### config.mk
export PLATFORM = asap7
export DESIGN_NAME = pwm_cfg_dispatcher
export DESIGN_NICKNAME = d
export VERILOG_FILES = /design/src/rtl/pwm_cfg_dispatcher.sv
export SDC_FILE = /design/constraint.sdc
export NUM_CORES = 1
export LEC_CHECK = 0
export BUFFER_PORTS_ARGS = -buffer_cell BUFx2_ASAP7_75t_R
export CAP_MARGIN = 20
export CORE_ASPECT_RATIO = 0.7
export CORE_UTILIZATION = 50
export CORNER = WC
export CTS_CLUSTER_DIAMETER = 8
export CTS_CLUSTER_SIZE = 28
export DETAILED_ROUTE_END_ITERATION = 10
export GPL_ROUTABILITY_DRIVEN = 0
export HOLD_SLACK_MARGIN = 6.0
export PLACE_DENSITY = 0.75
export RECOVER_POWER = 100
export SKIP_CTS_REPAIR_TIMING = 1
export SLEW_MARGIN = 20
export SYNTH_ARGS = -nofsm -noshare
export SYNTH_HDL_FRONTEND = slang
export SYNTH_SLANG_ARGS = --single-unit
### constraint.sdc
# times in ps, capacitances in fF
create_clock -name sys_clk -period 765 [get_ports sys_clk]
set_input_delay 0 -clock sys_clk [delete_from_list [all_inputs] [get_ports sys_clk]]
set_output_delay 0 -clock sys_clk [all_outputs]
set_load 5 [all_outputs]
### src/rtl/pwm_cfg_dispatcher.sv
// pwm_cfg_dispatcher: parses 14-byte UART config packets and hands PWM channel
// settings out over a valid/ready port, replying ACK/NAK over a second one.
`timescale 1ns/1ps
module pwm_cfg_dispatcher #(
  parameter int CH_NUM      = 4,
  parameter int TIMEOUT_CYC = 50000
) (
  input  logic              sys_clk,
  input  logic              sys_rst_n,
  input  logic [7:0]        rx_data,
  input  logic              rx_valid,
  output logic [CH_NUM-1:0] cfg_sel,
  output logic              cfg_ctrl_sta,
  output logic [7:0]        cfg_duty,
  output logic [15:0]       cfg_dessert,
  output logic [7:0]        cfg_pulse_num,
  output logic [31:0]       cfg_pat,
  output logic              cfg_valid,
  input  logic              cfg_ready,
  output logic              resp_valid,
  output logic [7:0]        resp_data,
  input  logic              resp_ready,
  output logic [15:0]       pkt_ok_cnt,
  output logic [15:0]       pkt_err_cnt,
  output logic [2:0]        err_code
);
  localparam int TW = $clog2(TIMEOUT_CYC + 1);
  localparam logic [7:0] CH_MAX = 8'(CH_NUM);
  typedef enum logic [2:0] {S_IDLE, S_PAYLOAD, S_CRC, S_TAIL, S_DISPATCH, S_RESP} state_t;
  state_t r_state, w_next;
  logic [87:0] r_pay;
  logic [3:0] r_idx;
  logic [7:0] r_sum, r_crc, r_duty, r_pn, r_resp;
  logic [15:0] r_des, r_ok, r_err;
  logic [31:0] r_pat;
  logic [2:0] r_code, w_err;
  logic r_ctrl;
  logic [TW-1:0] r_idle;
  logic [7:0] w_func, w_ch, w_chm1;
  logic w_rxst, w_to, w_tail, w_nak, w_ack;
  assign w_func = r_pay[87:80];
  assign w_ch = r_pay[79:72];
  assign w_chm1 = w_ch - 8'd1;
  assign w_rxst = r_state == S_PAYLOAD || r_state == S_CRC || r_state == S_TAIL;
  assign w_to = w_rxst && !rx_valid && r_idle == TW'(TIMEOUT_CYC - 1);
  assign w_tail = r_state == S_TAIL && rx_valid;
  // first failing check wins: tail, crc, func, channel
  assign w_err = rx_data != 8'hAA ? 3'd1 :
                 r_crc != r_sum ? 3'd2 :
                 (w_func != 8'h01 && w_func != 8'h02) ? 3'd3 :
                 (w_ch == 8'd0 || w_ch > CH_MAX) ? 3'd4 : 3'd0;
  assign w_nak = (w_tail && w_err != 3'd0) || w_to;
  assign w_ack = r_state == S_DISPATCH && cfg_ready;
  assign cfg_valid = r_state == S_DISPATCH;
  assign cfg_sel = cfg_valid ? CH_NUM'(1) << w_chm1 : '0;
  assign resp_valid = r_state == S_RESP;
  assign cfg_ctrl_sta = r_ctrl;
  assign cfg_duty = r_duty;
  assign cfg_dessert = r_des;
  assign cfg_pulse_num = r_pn;
  assign cfg_pat = r_pat;
  assign resp_data = r_resp;
  assign pkt_ok_cnt = r_ok;
  assign pkt_err_cnt = r_err;
  assign err_code = r_code;
  always_ff @(posedge sys_clk)
    if (!sys_rst_n) r_state <= S_IDLE;
    else r_state <= w_next;
  always_comb begin
    w_next = r_state;
    case (r_state)
      S_IDLE:     if (rx_valid && rx_data == 8'h55) w_next = S_PAYLOAD;
      S_PAYLOAD:  if (rx_valid && r_idx == 4'd10) w_next = S_CRC;
      S_CRC:      if (rx_valid) w_next = S_TAIL;
      S_TAIL:     if (rx_valid) w_next = w_err == 3'd0 ? S_DISPATCH : S_RESP;
      S_DISPATCH: if (cfg_ready) w_next = S_RESP;
      S_RESP:     if (resp_ready) w_next = S_IDLE;
      default:    w_next = S_IDLE;
    endcase
    if (w_to) w_next = S_RESP;
  end
  always_ff @(posedge sys_clk)
    if (!sys_rst_n) begin
      r_pay <= '0;
      r_idx <= '0;
      r_sum <= '0;
      r_crc <= '0;
      r_idle <= '0;
      r_ctrl <= 1'b0;
      r_duty <= '0;
      r_des <= '0;
      r_pn <= '0;
      r_pat <= '0;
      r_resp <= '0;
      r_ok <= '0;
      r_err <= '0;
      r_code <= '0;
    end else begin
      r_idle <= (rx_valid || !w_rxst) ? '0 : r_idle + 1'b1;
      if (r_state == S_IDLE && rx_valid && rx_data == 8'h55) begin
        r_idx <= '0;
        r_sum <= '0;
      end
      if (r_state == S_PAYLOAD && rx_valid) begin
        r_pay <= {r_pay[79:0], rx_data};
        r_idx <= r_idx + 4'd1;
        r_sum <= r_sum + rx_data;
      end
      if (r_state == S_CRC && rx_valid) r_crc <= rx_data;
      if (w_tail && w_err == 3'd0) begin
        r_ctrl <= w_func == 8'h02 ? 1'b0 : |r_pay[71:64];
        r_duty <= r_pay[63:56];
        r_des <= r_pay[55:40];
        r_pn <= r_pay[39:32];
        r_pat <= r_pay[31:0];
      end
      if (w_nak) begin
        r_code <= w_to ? 3'd5 : w_err;
        r_resp <= 8'h15;
      end
      if (w_ack) r_resp <= 8'h06;
      r_err <= r_err + {15'd0, w_nak && r_err != 16'hFFFF};
      r_ok <= r_ok + {15'd0, w_ack && r_ok != 16'hFFFF};
    end
endmodule
==> results.md, run 1 <==
* Final period util at 0.891
* Critical Path Max Stage Delay at 131 ps
* Critical path's top delay family: simple AND/OR/NAND/NOR gates
* FMAX at 1470 MHz
* RSZ-0062 raised after global routing: false
* Area Growth Syn to Fin at 2.82%
* FP Rows at 54
* CP required at 876 ps
* Final worst slack at 83.2 ps
* Status: complete, but fails checks
* Fillers at 1501
* Failing checks: max-slew violations
* Port bufs at 122
* Die Ht at 16.8 µm
* WS Path Type: register to register
* Clock slew at reported path FFs at 43 ps
* CTS tree: built
* H-tree levels at 1
* Commonest non-fill, non-tap cell in the layout: DFFHQNx1
* Async S/R FF share, synth at 0
* Syn Std Cell Area at 157 µm²
* Core box area at 309 µm²
* Setup TNS at 0 ps
* Peak supply drop at 0.00135 V
* WL final at 2750 µm
* Vias at 10010
* Iteration-0 DRC Markers at 295
* Crit end category: register
* DP HPWL at 1820 µm
* Slew @ Worst Pin at 330 ps
* Layout Nets at 1273
* Hold Path Depth at 5
* Multi-input logic area at 63.7 µm²
* Clock Skew at 11.7 ps
* Starting density of the core at 0.510
* Die Width at 23.2 µm
* # setup viols final at 0
* Drt via density at 7.31
* Antenna Cells at 0
* Cell Chain, Critical Path: XOR2x2 -> OR4x1 -> OR3x1 -> OR2x2 -> NOR2x1 -> BUFx2 -> OA211x2
* Max Cap Viol at 0
* Root Buffer: BUFx4
* Die ar. at 391 µm²
* PD cells at 2870 nW/µm²
* First-pass iteration count of the detailed router at 4
* Io pins at 127
* Slew HR at -0.0311
* CP max-delay cell: BUFx2
* Total track usage at 0.0793
* Worst Path Max Fanout at 30
* TritonCTS Sinks at 230
* Sequential share of the synthesized area at 0.426
* Worst Path Buf+Inv at 1
* Final Hold Viols at 0
* Fraction of final layout cells sized beyond drive strength 1 at 0.361
* Setup Slack @ Placement at 155 ps
* Final ANT Viol Nets at 0
* Global-route wire length before repair at 4200 µm
* Critical Path Stages at 7
* Min-Delay Path Class: input pin to register
* Util after Layout at 0.524
* Largest net degree at the start of global routing at 141
* Worst EP arrival at 793 ps
* Nature of the critical path startpoint: register
* Clock latency on the worst-skew pair at 135 ps
* Drt wl/cell at 2.01 µm
* Grt ovf at 0
* Commonest cells after routing, fill and taps aside: 230 x DFFHQNx1, 198 x INVx1, 183 x BUFx2
* Worst R2R Path Depth at 7
* Syn Area/Cell at 0.122 µm²
* P_leak at 2260 nW
* Vias in the first global route at 8638
* Sequential Area at 67.1 µm²
* Syn. warnings at 1
* Tmin final at 682 ps
* Post-Syn Instances at 1292
* Slew Viols, Final at 111
* CTS buffer count at 14
* Top FF cell, synth: DFFHQNx1
* Distinct cells, synth at 31
* Yosys reg bits at 230
* DRC at 0
* CTS Buffer Depth at 3
==> per-layer routing <==
metal	share of wire	routed length (µm)	GRT usage	up-vias
M7	0	0	0	-
M6	0	0	0	0
M5	0.031	84	0.0168	0
M4	0.083	228	0.0180	114
M3	0.45	1240	0.142	529
M2	0.43	1190	0.212	5382
M1	-	-	-	3985
==> cells by family (layout without fill, tap and decap cells) <==
family	after synthesis	in the layout	synth area share
fa+ha+maj	7	7	0.00815
simple gates	364	364	0.210
flops	230	230	0.426
xor+xnor	25	25	0.0255
other cells	1	4	0.000278
compound gates	222	222	0.161
buf+inv	443	410	0.168
==> flip-flops by register name, summed over array words and instances, names as in the netlist, 3 cells and up <==
signal / count
cfg_dessert: 16
cfg_duty: 8
cfg_pat: 32
cfg_pulse_num: 8
err_code: 3
pkt_err_cnt: 16
pkt_ok_cnt: 16
r_crc: 8
r_idle: 16
r_idx: 4
r_pay: 88
r_state: 3
r_sum: 8
resp_data: 3
==> worst paths after layout <==
| check | slack (ps) | startpoint | end |
|---|---|---|---|
| hold reg to reg | 101 | resp_data[1] | resp_data[1] |
| hold / removal | 14 | rx_data[4] | r_crc[4] |
| setup / recovery | 83 | r_sum[1] | cfg_pat[22] |
| setup reg to reg | 83 | r_sum[1] | cfg_pat[22] |
==> per-stage QoR <==
stage                     cells  area [µm²]  hold slack, ps  total power, W
after floorplan            1295         157            35.6        0.000305
after global placement     1291         153            61.1        0.000306
after detailed placement   1291         153            60.5        0.000306
after CTS                  1314         157           -86.7        0.000461
after global routing       1370         162            6.95        0.000473
final                      1370         162            14.4        0.000464
==> power breakdown <==
group / internal, W / switching (W)
combinational: 0.00000650 / 0.00000869
clock: 0.0000665 / 0.0000993
sequential: 0.000280 / 0.000000755
total: 0.000353 / 0.000109
==> final cells by class <==
cell class | count | share of cell area
Timing Repair Buffer | 188 | 0.0892
Multi-Input combinational cell | 618 | 0.394
Sequential cell | 230 | 0.415
Clock inverter | 6 | 0.0102
Tie cell | 4 | 0.00108
Inverter | 199 | 0.0539
Tap cell | 108 | 0.0195
Clock buffer | 17 | 0.0180
==> synth_stat cells, types with 4 or more instances <==
library cell  number  area, µm²
DFFHQNx1         230       67.1
AND5x1             4      0.467
XOR2x2            15       2.41
AND2x2            21       1.84
OA211x2          169       19.7
AND3x1            48       4.20
OA21x2            12       1.22
OR4x1             18       1.84
NAND2x1          136       11.9
OR3x1             75       6.56
BUFx2            243       17.7
AO21x1            19       1.66
XNOR2x2           10       1.60
OR5x1              8      0.933
NOR2x1            21       1.84
FAx1               5       1.02
OAI21x1           10       1.17
INVx1            199       8.70
AO32x1             5      0.583
OR2x2             13       1.14
AND4x1            14       1.43
==> worst min-delay path, cell delays in order <==
cell	delay, ps
BUFx2	23
BUFx2	26
BUFx2	32
BUFx2	37
OA211x2	50
Power figures use the tool's default switching activity.
==> run 2: changes to the inputs <==
Settings changed: PLACE_DENSITY 0.75 to 0.78, SLEW_MARGIN 20 to not set.
Clock period 765 ps to 610 ps, I/O delays scaled along.
==> run 2 against run 1 <==
- the flow now finishes without violations
- power increased by 18%
- flip-flop and latch count unchanged
- clock skew decreased by 0.86 ps
- final cell count increased by 0.36%
- first-iteration DRC count decreased by 3.1%
- critical path depth increased by 6
- worst hold slack got worse by 6.2 ps
- sequential share of layout area increased by 0.26 points
- critical endpoint is now r_sum[7]
- largest power group unchanged
==> results.md, run 2 (same netlist as run 1, synthesis figures left out) <==
* CTS Buffer Depth at 3 (unchanged)
* Status: completed
* Crit path top cell by count: FAx1
* Worst Path Buf+Inv at 2 (+1)
* Vias in the first global route at 8420 (-2.5%)
* Die Ht at 16.8 µm (unchanged)
* P_leak at 2240 nW (-0.92%)
* CP max-delay cell: DFFHQNx1
* Gate power share at 0.036 (about the same)
* Slew Viols, Final at 0 (-100%)
* DRC at 0 (unchanged)
* Total track usage at 0.0777 (-0.00155)
* CP required at 722 ps (-154 ps)
* R2R setup slack at 22 ps (-61 ps)
* Slew @ Worst Pin at 258 ps (-71.8 ps)
* Layout Nets at 1281 (+0.63%)
* Max FFs per register at 88 (unchanged)
* Grt ovf at 0 (unchanged)
* Commonest cells after routing, fill and taps aside: 230 x DFFHQNx1, 198 x INVx1, 192 x BUFx2
* Crit end category: register
* Root Buffer: BUFx4
* Iteration-0 DRC Markers at 286 (-3.1%)
* First-pass iteration count of the detailed router at 4 (unchanged)
* Worst Path Max Fanout at 2 (-93%)
* Core box area at 309 µm² (unchanged)
* Global-route wire length before repair at 4120 µm (-2.0%)
* Slew HR at 0.193 (+0.224)
* Final Hold Viols at 0 (unchanged)
* Antenna Cells at 0 (unchanged)
* Largest net degree at the start of global routing at 84 (-40%)
* Drt via density at 7.26 (-0.68%)
* Area Growth Syn to Fin at 2.19%
* Clock share of power at 0.320 (-0.038)
* FMAX at 1700 MHz (+16%)
* Setup TNS at 0 ps (unchanged)
* Io pins at 127 (unchanged)
* Cell Chain, Critical Path: INVx1 -> NAND2x1 -> MAJx2 -> MAJx2 -> FAx1 -> FAx1 -> INVx1 -> FAx1 -> FAx1 -> XOR2x2 -> OA21x2 -> OA22x2 -> NOR2x1
* Final period util at 0.964 (+0.0729)
* DP Area at 154 µm² (+0.69%)
* Internal Pwr Total at 0.000418 W (+19%)
* Starting density of the core at 0.510 (unchanged)
* Clock Skew at 10.8 ps (-0.859 ps)
* RSZ-0062 raised after global routing: false
* WL final at 2690 µm (-2.2%)
* FP Rows at 54 (unchanged)
* Die Width at 23.2 µm (unchanged)
* Clock latency on the worst-skew pair at 131 ps (-4 ps)
* Fraction of final layout cells sized beyond drive strength 1 at 0.365 (+0.00331)
* Net Switching at 0.000127 W (+16%)
* Worst EP arrival at 700 ps (-93 ps)
* DP HPWL at 1830 µm (+0.61%)
* Final Instance Area at 161 µm² (-0.61%)
* Final ANT Viol Nets at 0 (unchanged)
* Commonest non-fill, non-tap cell in the layout: DFFHQNx1
* Min-Delay Path Class: input pin to register
* Clock slew at reported path FFs at 43 ps (about the same)
* Vias at 9978 (-0.32%)
* Critical path's top delay family: adder cells
* Nature of the critical path startpoint: register
* # setup viols final at 0 (unchanged)
* Critical Path Max Stage Delay at 86 ps (-44 ps)
* Drt wl/cell at 1.95 µm (-2.5%)
* WS Path Type: register to register
* CTS buffer count at 13 (-1)
* CTS tree: built
* Tmin final at 588 ps (-93.7 ps)
* TritonCTS Sinks at 230 (unchanged)
* Peak supply drop at 0.00142 V (+5.2%)
* PD cells at 3400 nW/µm² (+19%)
* Largest Register: r_pay
* Flop pwr share at 0.643 (+0.037)
* Port bufs at 122 (unchanged)
* Die ar. at 391 µm² (unchanged)
* Switching Fraction at 0.232 (-0.00305)
* Max Cap Viol at 0 (unchanged)
* H-tree levels at 1 (unchanged)
[run 2: worst min-delay path: cells and delay by family]
family	cells	cell delay, ps
buffers and inverters	4	96
and+or+nand+nor	1	45
AOI/OAI and AO/OA	1	21
[run 2: metal layers]
metal  wire length, µm  track usage  share of wire  vias to the layer above
M1                   -            -              -                     3999
M2                1150        0.208           0.43                     5314
M3                1200        0.138           0.45                      553
M4                 250       0.0191          0.093                      112
M5                  91       0.0169          0.034                        0
M6                   0            0              0                        0
M7                   0            0              0                        -
[run 2: final timing paths]
path                      from            to  depth (start not counted)
setup reg to reg      r_sum[0]      r_sum[7]                         13
hold reg to reg   resp_data[1]  resp_data[1]                          2
hold / removal       cfg_ready  resp_data[1]                          6
setup / recovery      r_sum[0]      r_sum[7]                         13
[run 2: per-stage QoR]
stage,utilization,std cells,setup WS [ps],total power [W],hold slack (ps)
2_1_floorplan,-,1295,22.5,0.000382,35.6
3_3_place_gp,0.498,1303,33.6,0.000383,61.3
3_5_place_dp,0.498,1303,22.9,0.000383,62.0
4_1_cts,0.509,1322,20.0,0.000546,-84.3
5_1_grt,0.521,1375,0.834,0.000559,6.40
6_report,0.521,1375,21.8,0.000547,8.28
[run 2: power groups by stage]
| stage | Sequential [W] | Combinational [W] | Clock [W] |
|---|---|---|---|
| finish | 0.000352 | 0.0000199 | 0.000175 |
| global route | 0.000352 | 0.0000209 | 0.000187 |
| CTS | 0.000352 | 0.0000159 | 0.000178 |
| detailed placement | 0.000367 | 0.0000158 | 0 |
| global placement | 0.000367 | 0.0000159 | 0 |
| floorplan | 0.000367 | 0.0000150 | 0 |
[run 2: area by class of cell]
cell class	instances	area, µm²
tie cells	4	0.175
clock inverters	4	1.22
fillers	1475	148
repair buffers	197	14.5
flip-flops and latches	230	67.1
well taps	108	3.15
clock buffers	15	2.20
inverters	199	8.72
multi-input cells	618	63.7
==> run 3: changes to the inputs <==
Settings changed: REMOVE_ABC_BUFFERS set to 1.
==> run 3 against run 2 <==
- die area unchanged
- clock power rose by 12%
- sequential share of layout area decreased by 0.30 points
- critical path depth is 6 lower
- flip-flop and latch count is the same
- wire length rose by 1.2%
- setup slack got worse by 21 ps
- largest cell class unchanged
==> results.md, run 3 (same netlist as run 1, synthesis figures left out) <==
* Vias in the first global route at 8977 (+6.6%)
* Die ar. at 391 µm² (unchanged)
* P_leak at 2260 nW (+1.1%)
* Grt ovf at 0 (unchanged)
* WS Path Type: register to register
* CP max-delay cell: DFFHQNx1
* Worst setup path startpoint: r_sum[1]
* Drt via density at 7.27 (+0.17%)
* First-pass iteration count of the detailed router at 4 (unchanged)
* Io pins at 127 (unchanged)
* RSZ-0062 raised after global routing: true
* Placed insts at 1303 (unchanged)
* Setup Slack @ Placement at 18.4 ps (-4.48 ps)
* Core box area at 309 µm² (unchanged)
* Commonest cells after routing, fill and taps aside: 230 x DFFHQNx1, 198 x INVx1, 186 x BUFx2
* Util after Layout at 0.525 (+0.00378)
* Critical Path Max Stage Delay at 117 ps (+31 ps)
* Nature of the critical path startpoint: register
* Worst Path Max Fanout at 56 (+54)
* Antenna Cells at 0 (unchanged)
* DP HPWL at 1820 µm (-0.79%)
* Port bufs at 122 (unchanged)
* Crit end category: register
* PD cells at 3510 nW/µm² (+3.1%)
* Slew HR at 0.330 (+0.136)
* Iteration-0 DRC Markers at 309 (+8.0%)
* Slew Viols, Final at 0 (unchanged)
* FP Rows at 54 (unchanged)
* Status: completed
* Clock latency on the worst-skew pair at 135 ps (+3 ps)
* Root Buffer: BUFx4
* Global-route wire length before repair at 4210 µm (+2.3%)
* Largest Register: r_pay
* Clock slew at reported path FFs at 45 ps (+2 ps)
* Starting density of the core at 0.510 (unchanged)
* Final Hold Viols at 0 (unchanged)
* Max FFs per register at 88 (unchanged)
* Worst EP arrival at 721 ps (+20 ps)
* Peak supply drop at 0.00179 V (+26%)
* Max Cap Viol at 0 (unchanged)
* Slew @ Worst Pin at 215 ps (-43.6 ps)
* Setup TNS at 0 ps (unchanged)
* FMAX at 1640 MHz (-3.4%)
* Fraction of final layout cells sized beyond drive strength 1 at 0.367 (+0.00200)
* Final ANT Viol Nets at 0 (unchanged)
* Worst hold path startpoint: sys_rst_n
* Largest net degree at the start of global routing at 123 (+46%)
* WL final at 2720 µm (+1.2%)
* Final worst slack at 0.848 ps (-21.0 ps)
* Layout Nets at 1281 (unchanged)
* Vias at 10024 (+0.46%)
* CTS tree: built
* Die Ht at 16.8 µm (unchanged)
* Reg2reg start: r_sum[1]
* Final period util at 0.999 (+0.0344)
* # setup viols final at 0 (unchanged)
* Min-Delay Path Class: input pin to register
* Cell Chain, Critical Path: XOR2x2 -> OR4x1 -> OR3x1 -> OR2x2 -> NOR2x2 -> BUFx5 -> OA211x2
* Final Non-Filler Cells at 1379 (+0.29%)
* CP required at 721 ps (about the same)
* Tmin final at 609 ps (+21.0 ps)
* DRC at 0 (unchanged)
* H-tree levels at 1 (unchanged)
* Critical path's top delay family: simple AND/OR/NAND/NOR gates
* CTS Buffer Depth at 3 (unchanged)
* CTS buffer count at 14 (+1)
* Total track usage at 0.0791 (+0.00133)
* Drt wl/cell at 1.97 µm (+0.86%)
* Area Growth Syn to Fin at 2.93%
* Die Width at 23.2 µm (unchanged)
* Commonest non-fill, non-tap cell in the layout: DFFHQNx1
* TritonCTS Sinks at 230 (unchanged)
* Clock Skew at 14.1 ps (+3.26 ps)
* Worst Path Buf+Inv at 1 (-1)
==> run 3: final timing paths <==
check / endpoint / slack, ps / cells past startpoint
max: cfg_pat[14] / 0.8 / 7
min: resp_data[1] / 1 / 5
max reg2reg: cfg_pat[14] / 0.8 / 7
min reg2reg: resp_data[1] / 99 / 2
==> run 3: tightest hold or removal path: stages <==
cell and delay [ps]:
BUFx2 23, BUFx2 28, BUFx6f 28, INVx1 54
AOI21x1 26
==> run 3: power by group <==
group	total (W)	internal, W	switching, W
clock network	0.000196	0.0000723	0.000124
logic	0.0000202	0.00000741	0.0000111
registers	0.000352	0.000351	0.000000824
total	0.000568	0.000430	0.000136
==> run 3: layout make-up <==
class | instances | area (µm²)
sequential | 230 | 67.1
fill | 1535 | 147
multi-input combinational | 618 | 63.7
inverter | 199 | 8.72
timing repair buffer | 196 | 14.8
tie | 4 | 0.175
clock buffer | 16 | 2.52
clock inverter | 8 | 1.84
tap | 108 | 3.15
==> run 3: stage by stage <==
step           area (µm²)  hold slack, ps  total power, W
2_1_floorplan         140            2.86        0.000376
3_3_place_gp          154            62.6        0.000383
3_5_place_dp          154            63.0        0.000383
4_1_cts               158           -84.4        0.000565
5_1_grt               162            5.98        0.000580
6_report              162            1.03        0.000568
==> run 3: per-layer routing <==
metal / track usage / up-vias / wire length [µm]
M1: - / 4002 / -
M2: 0.202 / 5404 / 1190
M3: 0.146 / 507 / 1230
M4: 0.0204 / 111 / 208
M5: 0.0198 / 0 / 92
M6: 0 / 0 / 0
M7: 0 / - / 0
